==> src/rtl/bin_to_rns_9_8_7_serial.sv <==
// bin_to_rns_9_8_7_serial
// Bit-serial forward converter from an unsigned binary operand to the
// residue triple for moduli {9, 8, 7} (dynamic range 0..503). The operand
// is consumed MSB first, one bit per clock, so a conversion takes IN_WIDTH
// cycles after the operand is accepted.
//
// Ports:
//   clk_in         clock, all state on rising edge
//   rst_n_in       synchronous active-low reset
//   bin_in         unsigned binary operand (IN_WIDTH bits)
//   in_valid_in    bin_in valid
//   in_ready_out   converter idle and able to accept an operand
//   r1_out         residue mod 9 (0..8)
//   r2_out         residue mod 8 (0..7)
//   r3_out         residue mod 7 (0..6)
//   out_valid_out  residues valid, held until out_ready_in
//   out_ready_in   consumer accepts residues
//   range_err_out  (only with BIN_TO_RNS_RANGE_CHECK_EN) operand was >= 504
//
// Optional feature macro: BIN_TO_RNS_RANGE_CHECK_EN adds range_err_out.
module bin_to_rns_9_8_7_serial #(
  parameter int unsigned IN_WIDTH = 9
) (
  input  logic                clk_in,
  input  logic                rst_n_in,
  input  logic [IN_WIDTH-1:0] bin_in,
  input  logic                in_valid_in,
  output logic                in_ready_out,
  output logic [3:0]          r1_out,
  output logic [2:0]          r2_out,
  output logic [2:0]          r3_out,
  output logic                out_valid_out,
  input  logic                out_ready_in
`ifdef BIN_TO_RNS_RANGE_CHECK_EN
  ,
  output logic                range_err_out
`endif
);

  localparam int unsigned CNT_W = $clog2(IN_WIDTH);

  typedef enum logic [1:0] {
    IDLE = 2'd0,
    BUSY = 2'd1,
    DONE = 2'd2
  } state_t;

  state_t              state;
  logic [IN_WIDTH-1:0] shreg;
  logic [CNT_W-1:0]    cnt;
  logic [3:0]          a9;
  logic [2:0]          a8;
  logic [2:0]          a7;

  logic                bit_in;
  logic [4:0]          t9;
  logic [3:0]          t7;
  logic [3:0]          a9_nx;
  logic [2:0]          a8_nx;
  logic [2:0]          a7_nx;

`ifdef BIN_TO_RNS_RANGE_CHECK_EN
  logic                op_big;
`endif

  // Horner step: acc <- (2*acc + b) mod m. Since acc < m, 2*acc + b < 2m,
  // so a single conditional subtract keeps the accumulator reduced.
  always_comb begin
    bit_in = shreg[IN_WIDTH-1];
    t9     = {a9, 1'b0} + {4'd0, bit_in};
    t7     = {a7, 1'b0} + {3'd0, bit_in};
    a9_nx  = (t9 >= 5'd9) ? 4'(t9 - 5'd9) : t9[3:0];
    a7_nx  = (t7 >= 4'd7) ? 3'(t7 - 4'd7) : t7[2:0];
    // mod 8 is simply the three most recently shifted-in bits
    a8_nx  = {a8[1:0], bit_in};
  end

  always_ff @(posedge clk_in) begin
    if (!rst_n_in) begin
      state         <= IDLE;
      shreg         <= '0;
      cnt           <= '0;
      a9            <= '0;
      a8            <= '0;
      a7            <= '0;
      r1_out        <= '0;
      r2_out        <= '0;
      r3_out        <= '0;
      in_ready_out  <= 1'b1;
      out_valid_out <= 1'b0;
`ifdef BIN_TO_RNS_RANGE_CHECK_EN
      op_big        <= 1'b0;
      range_err_out <= 1'b0;
`endif
    end else begin
      case (state)
        IDLE: begin
          if (in_valid_in) begin
            shreg        <= bin_in;
            a9           <= '0;
            a8           <= '0;
            a7           <= '0;
            cnt          <= CNT_W'(IN_WIDTH - 1);
            in_ready_out <= 1'b0;
            state        <= BUSY;
`ifdef BIN_TO_RNS_RANGE_CHECK_EN
            op_big       <= (bin_in >= IN_WIDTH'(504));
`endif
          end
        end

        BUSY: begin
          shreg <= {shreg[IN_WIDTH-2:0], 1'b0};
          a9    <= a9_nx;
          a8    <= a8_nx;
          a7    <= a7_nx;
          cnt   <= cnt - 1'b1;
          if (cnt == '0) begin
            r1_out        <= a9_nx;
            r2_out        <= a8_nx;
            r3_out        <= a7_nx;
            out_valid_out <= 1'b1;
            state         <= DONE;
`ifdef BIN_TO_RNS_RANGE_CHECK_EN
            range_err_out <= op_big;
`endif
          end
        end

        DONE: begin
          if (out_ready_in) begin
            out_valid_out <= 1'b0;
            in_ready_out  <= 1'b1;
            state         <= IDLE;
`ifdef BIN_TO_RNS_RANGE_CHECK_EN
            range_err_out <= 1'b0;
`endif
          end
        end

        default: begin
          state         <= IDLE;
          in_ready_out  <= 1'b1;
          out_valid_out <= 1'b0;
        end
      endcase
    end
  end

endmodule

==> config.mk <==
export PLATFORM = ihp-sg13g2
export DESIGN_NAME = bin_to_rns_9_8_7_serial
export DESIGN_NICKNAME = d
export VERILOG_FILES = /design/src/rtl/bin_to_rns_9_8_7_serial.sv
export SDC_FILE = /design/constraint.sdc
export NUM_CORES = 1
export LEC_CHECK = 0
export ABC_CLOCK_PERIOD_IN_PS = 1000
export BUFFER_PORTS_ARGS = -buffer_cell sg13g2_buf_2
export CAP_MARGIN = 20
export CORE_MARGIN = 20
export CORE_UTILIZATION = 51
export CTS_CLUSTER_SIZE = 8
export DETAILED_ROUTE_END_ITERATION = 10
export HOLD_SLACK_MARGIN = 0.03
export PLACE_DENSITY_LB_ADDON = 0.3
export SLEW_MARGIN = 20
export SYNTH_ARGS = -nofsm -noshare
export SYNTH_HDL_FRONTEND = slang
export SYNTH_SLANG_ARGS = --single-unit
==> constraint.sdc <==
create_clock -name clk_in -period 1 [get_ports clk_in]
set_clock_uncertainty 0.2 [all_clocks]
set_input_delay 0.05 -clock clk_in [delete_from_list [all_inputs] [get_ports clk_in]]
set_output_delay 0.05 -clock clk_in [all_outputs]
set_load 0.005 [all_outputs]
---- Word level (Yosys, flattened, before mapping) ----
Cells that the tools add are included.
word-level totals
  input bits .............................. 13
  word-level logic and storage cells ...... 54
  register bits after elaboration ......... 36
  output and inout bits ................... 12
operators by class
  $add $sub $neg .......................... 5
  reductions and logical operators ........ 8
  order comparisons ....................... 2
  bitwise gates (word level) .............. 2
  mux-type cells .......................... 21
  equality and inequality tests ........... 5
operator list
  operator               number
  $pmux W9 S2            1
  $pmux W4 S2            2
  $mux W4                3
  $mux W9                1
  $reduce_and A3 Y1      3
  $mux W2                3
  $mux W3                2
  $ne A2 B2 Y1 const B   3
  $pmux W1 S3            2
  $pmux W2 S3            1
  $pmux W3 S2            1
  $add A5 B1 Y5          1
  $ge A5 B4 Y1 const B   1
  $add A4 B1 Y4          1
  $ge A4 B3 Y1 const B   1
  $logic_not A4 Y1       1
  $mux W1                4
  $pmux W2 S2            1
  $reduce_and A2 Y1      2
  $sub A4 B1 Y4 const B  1
  $sub A4 B4 Y4 const B  1
  $sub A3 B3 Y3 const B  1
  $eq A2 B1 Y1 const B   1
  $eq A2 B2 Y1 const B   1
  3 further kinds        4

---- Depth between registers and ports, before layout ----
Gate-level depths: netlist of run 1.
  word-level depth ........................ 4
  depth in mapped cells ................... 6
  depth with buffers taken out ............ 4

---- Worst setup path before layout of run 1 ----
Ideal clock, no wire load.
  kind .................................... reg2reg
  from .................................... reg cnt[0]
  to ...................................... reg out_valid_out
  library setup time ...................... 0.138 ns
  path buffers ............................ 1
  cell stages (with the launch flop) ...... 5
  required time ........................... 0.662 ns
  clock period less this slack ............ 1.123 ns
  data arrival time ....................... 0.784 ns
  slack ................................... -0.123 ns
  cell sequence ........................... dfrbpq_1 > or4_1 > or2_1 > buf_4 > a221oi_1
on the way
  longest elaborated chain between the ends .. 3
ends and longest elaborated chain
  element                             line  text
  start: declaration                  50    logic [CNT_W-1:0] cnt;
  start signal: assignment            103   cnt <= CNT_W'(IN_WIDTH - 1);
  start signal: assignment            117   cnt <= cnt - 1'b1;
  $logic_not A4 Y1                    118   if (cnt == '0) begin
  $ne A2 B2 Y1 (no source line)       -
  $reduce_and A3 Y1 (no source line)  -
  end signal: assignment              122   out_valid_out <= 1'b1;
  end signal: assignment              132   out_valid_out <= 1'b0;
  end signal: assignment              144   out_valid_out <= 1'b0;
  end: declaration                    32    output logic out_valid_out,
No other way between the ends.
A chain may end at the register's enable or synchronous reset.

---- Worst setup path in the final report of run 1 ----
  from .................................... reg cnt[0]
  to ...................................... reg state[1]
on the way
  longest elaborated chain between the ends .. 3
ends and longest elaborated chain
  element                             line  text
  $logic_not A4 Y1                    118
  $ne A2 B2 Y1 (no source line)       -
  $reduce_and A3 Y1 (no source line)  -
  end signal: assignment              123   state <= DONE;
  end signal: assignment              134   state <= IDLE;
  end signal: assignment              142   state <= IDLE;
  end: declaration                    48    state_t state;
No other way between the ends.

==> results of run 1 <==
==> state kept, by name, summed over array words and instances (netlist names) <==
| name | count |
|---|---|
| in_ready_out | 1 |
| a9 | 4 |
| out_valid_out | 1 |
| a8 | 2 |
| r1_out | 4 |
| cnt | 4 |
| r2_out | 3 |
| state | 2 |
| a7 | 3 |
| r3_out | 3 |
| shreg | 9 |
==> metrics by stage <==
step           setup slack, ps    util  instances  total power, W  hold slack (ps)
6_report                -158.2  0.7709        314        0.003624            65.03
5_1_grt                 -219.4  0.7709        314        0.003777            65.94
4_1_cts                 -113.2  0.7455        312        0.003547            41.88
3_5_place_dp            -130.6  0.6633        279        0.002737            84.76
3_3_place_gp            -94.96  0.6633        279        0.002724            82.58
2_1_floorplan           -88.69       -        228        0.002540           -6.181
==> cell usage after synthesis <==
cell,instances,area (µm²)
dfrbpq_1,36,1764
nand2_1,23,166.9
nor2_1,23,166.9
a21oi_1,20,181.4
o21ai_1,14,127.0
nand2b_1,13,117.9
a22oi_1,12,130.2
mux2_1,11,199.6
nor3_1,7,63.50
buf_2,6,54.43
or2_1,6,54.43
buf_1,4,29.03
inv_1,4,21.77
nand3_1,4,36.29
and2_1,2,18.14
a21o_1,1,12.70
a221oi_1,1,14.52
buf_4,1,14.52
nand3b_1,1,12.70
nor2_2,1,10.89
nor2b_1,1,9.072
or4_1,1,14.52
tiehi,1,7.258
==> layout make-up <==
cell class,count,area (µm²)
Sequential cell,36,1771
Multi-Input combinational cell,141,1439
Fill cell,241,1372
Inverter,4,21.77
Clock inverter,4,21.77
Clock buffer,12,152.4
Tie cell,36,261.3
Timing Repair Buffer,81,948.9
==> where the power goes <==
part           internal (W)  switching (W)  total [W]
registers           0.00211      0.0000530    0.00217
logic              0.000401       0.000327   0.000729
clock network      0.000375       0.000354   0.000729
total               0.00289       0.000734    0.00362
==> worst max path at each step <==
stage                    endpoint  slack, ps  cells past startpoint
finish                   state[1]       -160                      5
global route        out_valid_out       -220                      4
CTS                     r1_out[3]       -110                      5
detailed placement  out_valid_out       -130                      4
global placement    out_valid_out        -90                      4
floorplan           out_valid_out        -90                      4
==> critical path, delay by kind of cell (launching register included) <==
kind / cells / cell delay [ps]
AO/OA/AOI/OAI: 1 / 70
buffers and inverters: 2 / 170
flip-flops: 1 / 180
AND/OR/NAND/NOR: 2 / 410
==> logic make-up after synthesis <==
| kind of cell | Yosys count | synth area share |
|---|---|---|
| flops | 36 | 0.5465 |
| simple gates | 82 | 0.2080 |
| mux | 11 | 0.06184 |
| other cells | 1 | 0.002249 |
| buf+inv | 15 | 0.03710 |
| compound gates | 48 | 0.1443 |
==> timing repair <==
action / 4_1_cts / 5_1_grt
setup endpoints to repair: 34 / 35
pin swaps: 4 / 20
cloned: 0 / 0
resized for setup: 19 / 24
hold buffers: 12 / 0
hold endpoints to repair: 28 / 0
setup buffers: 5 / 3
==> metal layers <==
layer / part of all wire / track usage / up-vias
Metal2: 0.55 / 0.1770 / 768
Metal4: 0.051 / 0 / 0
Metal1: - / - / 892
Metal3: 0.40 / 0.09261 / 63
Metal5: 0 / 0 / -
==> impl_metrics.json, run 1 <==
{
  "drv_slew": 0,
  "setup_tns_ps": -3163,
  "post-route-period-util": 1.158,
  "numClockSinks": 36,
  "place_area_um2": 3972,
  "first_pass_iters": 4,
  "syn_area_um2": 3228,
  "power.density_nw_per_um2": 785.1,
  "worstPathRequired_ps": 890,
  "grt_max_degree": 9,
  "synth.avg_cell_area_um2": 16.72,
  "cp_slowest_stage_delay_ps": 260,
  "grt_overflow": 0,
  "ys_types": 23,
  "start_kind": "flip-flop",
  "ys_ff_latch": 36,
  "finalNetCount": 322,
  "ios": 25,
  "routed_wl_um": 6491,
  "ff2ff_path_depth": 5,
  "via_per_inst": 5.487,
  "hp-start": "in_valid_in",
  "die_w_um": 119.6,
  "final_area_um2": 4616,
  "cts_tree": "built",
  "postSynthCellCount": 193,
  "drv_fanout": 0,
  "die_height_um": 119.6,
  "wl_metal4_um": 332,
  "end_kind": "flip-flop",
  "dieArea_um2": 14290,
  "crit_path_start": "cnt[0]",
  "wire_per_inst_um": 20.67,
  "cts_buffers": 9,
  "drv_cap": 0,
  "rrSetupSlack_ps": -160,
  "critPathMostFrequentCell": "buf_2",
  "place_hpwl_um": 4338,
  "status": "finished with violations",
  "final-hold-violation-count": 0,
  "root_buffer": "buf_4",
  "grt_pass1_wl_um": 10130,
  "metal3_length_um": 2606,
  "grt_pass1_vias": 1684,
  "r2r-start": "cnt[0]",
  "cts_buffer_depth": 2,
  "grtUsageTotal": 0.06460,
  "insertion_delay_ps": 220,
  "metal2_length_um": 3553,
  "tap_cells": 0,
  "vias": 1723,
  "failed_checks": "negative setup slack",
  "whs_endpoint": "cnt[3]",
  "slew_headroom": 0.9262,
  "rows": 20,
  "io_buffers": 24,
  "drtIter0Drc": 82,
  "antenna_found_initial": 0,
  "drive_gt1_frac": 0.2548,
  "layout_setup_ws_ps": -158.2,
  "ant_nets": 0,
  "finalSetupViolCount": 34,
  "drc": 0,
  "mostFrequentLayoutCells": "tiehi, dfrbpq_1, buf_2, buf_1, nand2_1",
  "worstPathMaxFanout": 4,
  "p_leak_nw": 122.5,
  "crit_chain": "or4_1 -> or2_1 -> buf_2 -> buf_2 -> a21oi_2",
  "min_path_type": "in -> reg",
  "start_util": 0.5391,
  "slowest_stage": "or4_1",
  "synth-warning-count": 1,
  "yosysSeqAreaShare": 0.5465,
  "gp_congestion": 0.4630,
  "htreeDepth": 3,
  "worst_ep_arrival_time_ps": 1050,
  "holdPathStages": 6,
  "peakVddDrop_uv": 8032,
  "core_um2": 5988,
  "rsz0062_at_grt": "yes",
  "final_common_cell": "tiehi",
  "layout_min_cycle_time_ps": 1158,
  "critPathKind": "reg -> reg",
  "worst_pin_slew_ps": 185.1,
  "max_freq_ghz": 0.8634,
  "clk_pin_slew_ps": 40,
  "r2r_end": "state[1]",
  "area_growth_pct": 43.00,
  "antenna_cells": 0
}
No activity file was read; power rests on OpenSTA's default activity.
==> inputs of run 2 (changes only) <==
--- a/config.mk
+++ b/config.mk
@@ -6,12 +6,12 @@
 export NUM_CORES = 1
 export LEC_CHECK = 0
 export ABC_CLOCK_PERIOD_IN_PS = 1000
-export BUFFER_PORTS_ARGS = -buffer_cell sg13g2_buf_2
 export CAP_MARGIN = 20
 export CORE_MARGIN = 20
-export CORE_UTILIZATION = 51
+export CORE_UTILIZATION = 55
 export CTS_CLUSTER_SIZE = 8
 export DETAILED_ROUTE_END_ITERATION = 10
+export DONT_BUFFER_PORTS = 1
 export HOLD_SLACK_MARGIN = 0.03
 export PLACE_DENSITY_LB_ADDON = 0.3
 export SLEW_MARGIN = 20
==> run 2 against run 1 <==
The flow still finishes with violations (negative setup slack). Utilization grew 4.8 points. Sequential power is essentially flat. Register-to-register slack lost 60 ps. Worst setup slack lost 60 ps. Wire length up 18%. Critical endpoint is now r3_out[1]. Largest cell class unchanged. Largest power group unchanged.
==> impl_metrics.json, run 2 (same netlist as run 1, synthesis figures left out) <==
{
  "numClockSinks": 36,
  "start_kind": "flip-flop",
  "post-route-period-util": 1.218,
  "top_register": "shreg",
  "tap_cells": 0,
  "grt_max_degree": 10,
  "wl_metal4_um": 575,
  "ant_nets": 0,
  "finalSetupViolCount": 35,
  "drive_gt1_frac": 0.2123,
  "largest_register_ffs": 9,
  "drv_cap": 0,
  "worstPathRequired_ps": 900,
  "total_power_w": 0.003660,
  "die_w_um": 116.6,
  "place_area_um2": 3734,
  "drc": 0,
  "grtUsageTotal": 0.06896,
  "clk_pin_slew_ps": 40,
  "via_per_inst": 6.034,
  "die_height_um": 116.6,
  "drv_fanout": 0,
  "worstPathMaxFanout": 5,
  "insertion_delay_ps": 220,
  "vias": 1762,
  "slew_headroom": 0.9183,
  "final-hold-violation-count": 0,
  "critPathMostFrequentCell": "nor2_1",
  "drv_slew": 0,
  "crit_chain": "or4_1 -> or2_2 -> buf_2 -> nor2_1 -> nor2_1",
  "power.density_nw_per_um2": 815.7,
  "gp_congestion": 0.4639,
  "area_growth_pct": 39.01,
  "end_kind": "flip-flop",
  "holdWs_ps": 108.6,
  "htreeDepth": 3,
  "core_um2": 5481,
  "status": "finished with violations",
  "max_freq_ghz": 0.8207,
  "antenna_cells": 0,
  "mostFrequentLayoutCells": "tiehi, dfrbpq_1, buf_1, nor2_1, nand2_1",
  "critical_path_depth": 5,
  "min_path_type": "reg -> reg",
  "critPathKind": "reg -> reg",
  "holdPathStages": 2,
  "start_util": 0.5889,
  "layout_setup_ws_ps": -218.4,
  "cts_buffers": 9,
  "failed_checks": "negative setup slack",
  "ff2ff_path_depth": 5,
  "io_buffers": 0,
  "p_leak_nw": 102.0,
  "rsz0062_at_grt": "yes",
  "ios": 25,
  "grt_pass1_wl_um": 10500,
  "layout_min_cycle_time_ps": 1218,
  "critPathTopFamily": "simple AND/OR/NAND/NOR gates",
  "first_pass_iters": 4,
  "metal2_length_um": 4362,
  "peakVddDrop_uv": 9650,
  "root_buffer": "buf_4",
  "routed_wl_um": 7678,
  "rows": 19,
  "worst_ep_arrival_time_ps": 1120,
  "antenna_found_initial": 0,
  "place_hpwl_um": 4615,
  "cts_buffer_depth": 2,
  "grt_overflow": 0,
  "grt_pass1_vias": 1644,
  "wire_per_inst_um": 26.29,
  "drtIter0Drc": 235,
  "final_area_um2": 4487,
  "dieArea_um2": 13600,
  "slowest_stage": "or4_1",
  "cts_tree": "built",
  "metal3_length_um": 2740,
  "final_common_cell": "tiehi",
  "worst_pin_slew_ps": 204.8,
  "cp_slowest_stage_delay_ps": 280,
  "path_buf_inv": 1,
  "finalNetCount": 300
}
run 2: cell types whose count changed in the layout (fill, tap and decap cells not counted), sizes merged:
| cell | previous run | this run |
|---|---|---|
| buf | 81 | 57 |
| dlygate4sd2 | 0 | 1 |
| dlygate4sd3 | 12 | 13 |
run 2: final timing paths:
check | from | end | slack (ps)
worst max-delay path | cnt[0] | r3_out[1] | -220
worst min-delay path | shreg[4] | shreg[4] | 110
worst max register to register | cnt[0] | r3_out[1] | -220
worst min register to register | shreg[4] | shreg[4] | 110
run 2: layer usage:
| layer | share of wire | global-route usage | vias up |
|---|---|---|---|
| Metal4 | 0.075 | 0 | 0 |
| Metal3 | 0.36 | 0.09107 | 101 |
| Metal1 | - | - | 853 |
| Metal2 | 0.57 | 0.1993 | 808 |
| Metal5 | 0 | 0 | - |
run 2: stage by stage:
| stage | cells | util | setup TNS (ps) | setup WS, ps |
|---|---|---|---|---|
| global route | 292 | 0.8186 | -6869 | -256.0 |
| CTS | 285 | 0.7779 | -3037 | -143.5 |
| detailed placement | 253 | 0.6812 | -2856 | -127.9 |
| global placement | 253 | 0.6812 | -1716 | -80.58 |
| floorplan | 228 | - | -1056 | -88.69 |
| finish | 292 | 0.8186 | -5708 | -218.4 |
run 2: power breakdown:
| part | internal (W) | switching (W) |
|---|---|---|
| clock network | 0.000376 | 0.000361 |
| registers | 0.00211 | 0.0000643 |
| logic | 0.000392 | 0.000353 |
| total | 0.00288 | 0.000778 |
run 2: what timing repair did:
action / 4_1_cts / 5_1_grt
endpoints found under the setup margin: 35 / 36
setup buffers: 2 / 6
hold buffers: 14 / 0
pin swaps: 24 / 9
hold endpoints to repair: 28 / 0
gates cloned: 0 / 0
resized for setup: 27 / 23
run 2: final cells by class:
class | instances | area (µm²)
sequential | 36 | 1773
multi-input combinational | 141 | 1439
fill | 187 | 994.3
timing repair buffer | 59 | 818.3
tie | 36 | 261.3
clock buffer | 12 | 152.4
clock inverter | 4 | 21.77
inverter | 4 | 21.77
run 2: tightest hold or removal path, delay by kind of cell (launching register included):
| kind | cells | cell delay (ps) |
|---|---|---|
| flops | 1 | 190 |
| compound gates | 1 | 50 |
| simple gates | 1 | 40 |
==> inputs of run 3 (changes only) <==
--- a/config.mk
+++ b/config.mk
@@ -7,6 +7,7 @@
 export LEC_CHECK = 0
 export ABC_CLOCK_PERIOD_IN_PS = 1000
 export CAP_MARGIN = 20
+export CORE_ASPECT_RATIO = 0.7
 export CORE_MARGIN = 20
 export CORE_UTILIZATION = 55
 export CTS_CLUSTER_SIZE = 8
==> run 3 against run 2 <==
Utilization increased by 1.0 points. Global-route usage increased by 0.092 points. Total power fell by 1.6%. Non-clock buffer count increased by 3. Register-to-register slack better by 40 ps. Combinational power hardly changed. Final area is 1.9% higher. Die area up 0.73%. Critical path depth grew 1. The flow still finishes with violations (negative setup slack). Sequential share of layout area shrank 0.62 points. Worst setup slack better by 38 ps.
==> impl_metrics.json, run 3 (same netlist as run 1, synthesis figures left out) <==
{
  "post-route-period-util": 1.180,
  "start_kind": "flip-flop",
  "ios": 25,
  "worstPathRequired_ps": 890,
  "power.density_nw_per_um2": 788.0,
  "rows": 16,
  "clk_pin_slew_ps": 40,
  "insertion_delay_ps": 220,
  "place_area_um2": 3739,
  "grt_pass1_vias": 1637,
  "wire_per_inst_um": 25.26,
  "drv_fanout": 0,
  "cts_tree": "built",
  "core_um2": 5516,
  "tap_cells": 0,
  "total_power_w": 0.003603,
  "grt_overflow": 0,
  "finalNetCount": 303,
  "drc": 0,
  "htreeDepth": 3,
  "drtIter0Drc": 137,
  "failed_checks": "negative setup slack",
  "die_height_um": 104.1,
  "end_kind": "flip-flop",
  "die_w_um": 131.6,
  "worst_ep_arrival_time_ps": 1070,
  "area_growth_pct": 41.65,
  "metal3_length_um": 2915,
  "antenna_cells": 0,
  "max_freq_ghz": 0.8473,
  "vias": 1780,
  "cts_buffers": 9,
  "final_area_um2": 4572,
  "routed_wl_um": 7376,
  "status": "finished with violations",
  "drive_gt1_frac": 0.2123,
  "drv_slew": 0,
  "worst_pin_slew_ps": 186.5,
  "largest_register_ffs": 9,
  "dieArea_um2": 13700,
  "root_buffer": "buf_4",
  "metal2_length_um": 3897,
  "min_path_type": "reg -> reg",
  "ant_nets": 0,
  "antenna_found_initial": 0,
  "via_per_inst": 6.096,
  "worstPathMaxFanout": 3,
  "layout_min_cycle_time_ps": 1180,
  "grt_pass1_wl_um": 10450,
  "slew_headroom": 0.9256,
  "wl_metal4_um": 562,
  "rsz0062_at_grt": "yes",
  "final-hold-violation-count": 0,
  "place_hpwl_um": 4579,
  "mostFrequentLayoutCells": "tiehi, dfrbpq_1, buf_1, nand2_1, dlygate4sd3_1",
  "peakVddDrop_uv": 4724,
  "layout_setup_ws_ps": -180.2,
  "start_util": 0.5852,
  "first_pass_iters": 4,
  "io_buffers": 0,
  "critPathKind": "reg -> reg",
  "numClockSinks": 36,
  "drv_cap": 0,
  "top_register": "shreg",
  "cts_buffer_depth": 2,
  "final_common_cell": "tiehi",
  "finalSetupViolCount": 33,
  "gp_congestion": 0.4985,
  "grtUsageTotal": 0.06988,
  "grt_max_degree": 10,
  "p_leak_nw": 101.5
}
[run 3: cell types whose count changed in the layout (fill, tap and decap cells not counted), sizes merged]
cell | previous run | this run
buf | 57 | 53
dlygate4sd3 | 13 | 18
dlygate4sd2 | 1 | 0
[run 3: worst paths after layout]
kind / start / endpoint / slack [ps] / cells past startpoint
min: shreg[2] / shreg[2] / 110 / 2
max reg2reg: cnt[0] / r3_out[0] / -180 / 6
max: cnt[0] / r3_out[0] / -180 / 6
min reg2reg: shreg[2] / shreg[2] / 110 / 2
[run 3: stage by stage]
stage | cells | worst slack [ps] | TNS [ps] | utilization | hold slack (ps)
2_1_floorplan | 228 | -88.69 | -1056 | - | -6.181
6_report | 292 | -180.2 | -3330 | 0.8289 | 111.3
3_3_place_gp | 252 | -98.71 | -1951 | 0.6780 | -70.68
3_5_place_dp | 252 | -137.6 | -2623 | 0.6780 | -61.65
4_1_cts | 289 | -125.0 | -1927 | 0.7928 | 99.60
5_1_grt | 292 | -226.4 | -4751 | 0.8289 | 134.0
[run 3: layer usage]
layer,part of all wire,vias up,GRT usage
Metal1,-,858,-
Metal2,0.53,823,0.1920
Metal3,0.40,99,0.1005
Metal4,0.076,0,0
Metal5,0,-,0
[run 3: power breakdown]
group	internal [W]	switching [W]	total, W
registers	0.00212	0.0000673	0.00218
clock network	0.000341	0.000331	0.000672
logic	0.000408	0.000339	0.000747
total	0.00287	0.000737	0.00360
[run 3: final cells by class]
cell class                 instances  area, µm²
tie                               36      261.3
multi-input combinational        141       1457
fill                             178      943.5
sequential                        36       1778
inverter                           4      21.77
clock inverter                     4      21.77
clock buffer                       9      130.6
timing repair buffer              62      901.8
[run 3: what timing repair did]
action / 4_1_cts / 5_1_grt
pin swaps: 21 / 15
hold buffers: 18 / 0
gates resized for setup: 27 / 24
setup buffers: 6 / 3
endpoints found under the hold margin: 29 / 0
setup endpoints to repair: 34 / 36
[run 3: worst max-delay path: stages, from the launching register on]
cell      delay (ps)
dfrbpq_2         190
or4_1            230
buf_1             90
nor2_2            80
buf_2            120
nor2_2            40
nor3_2            90
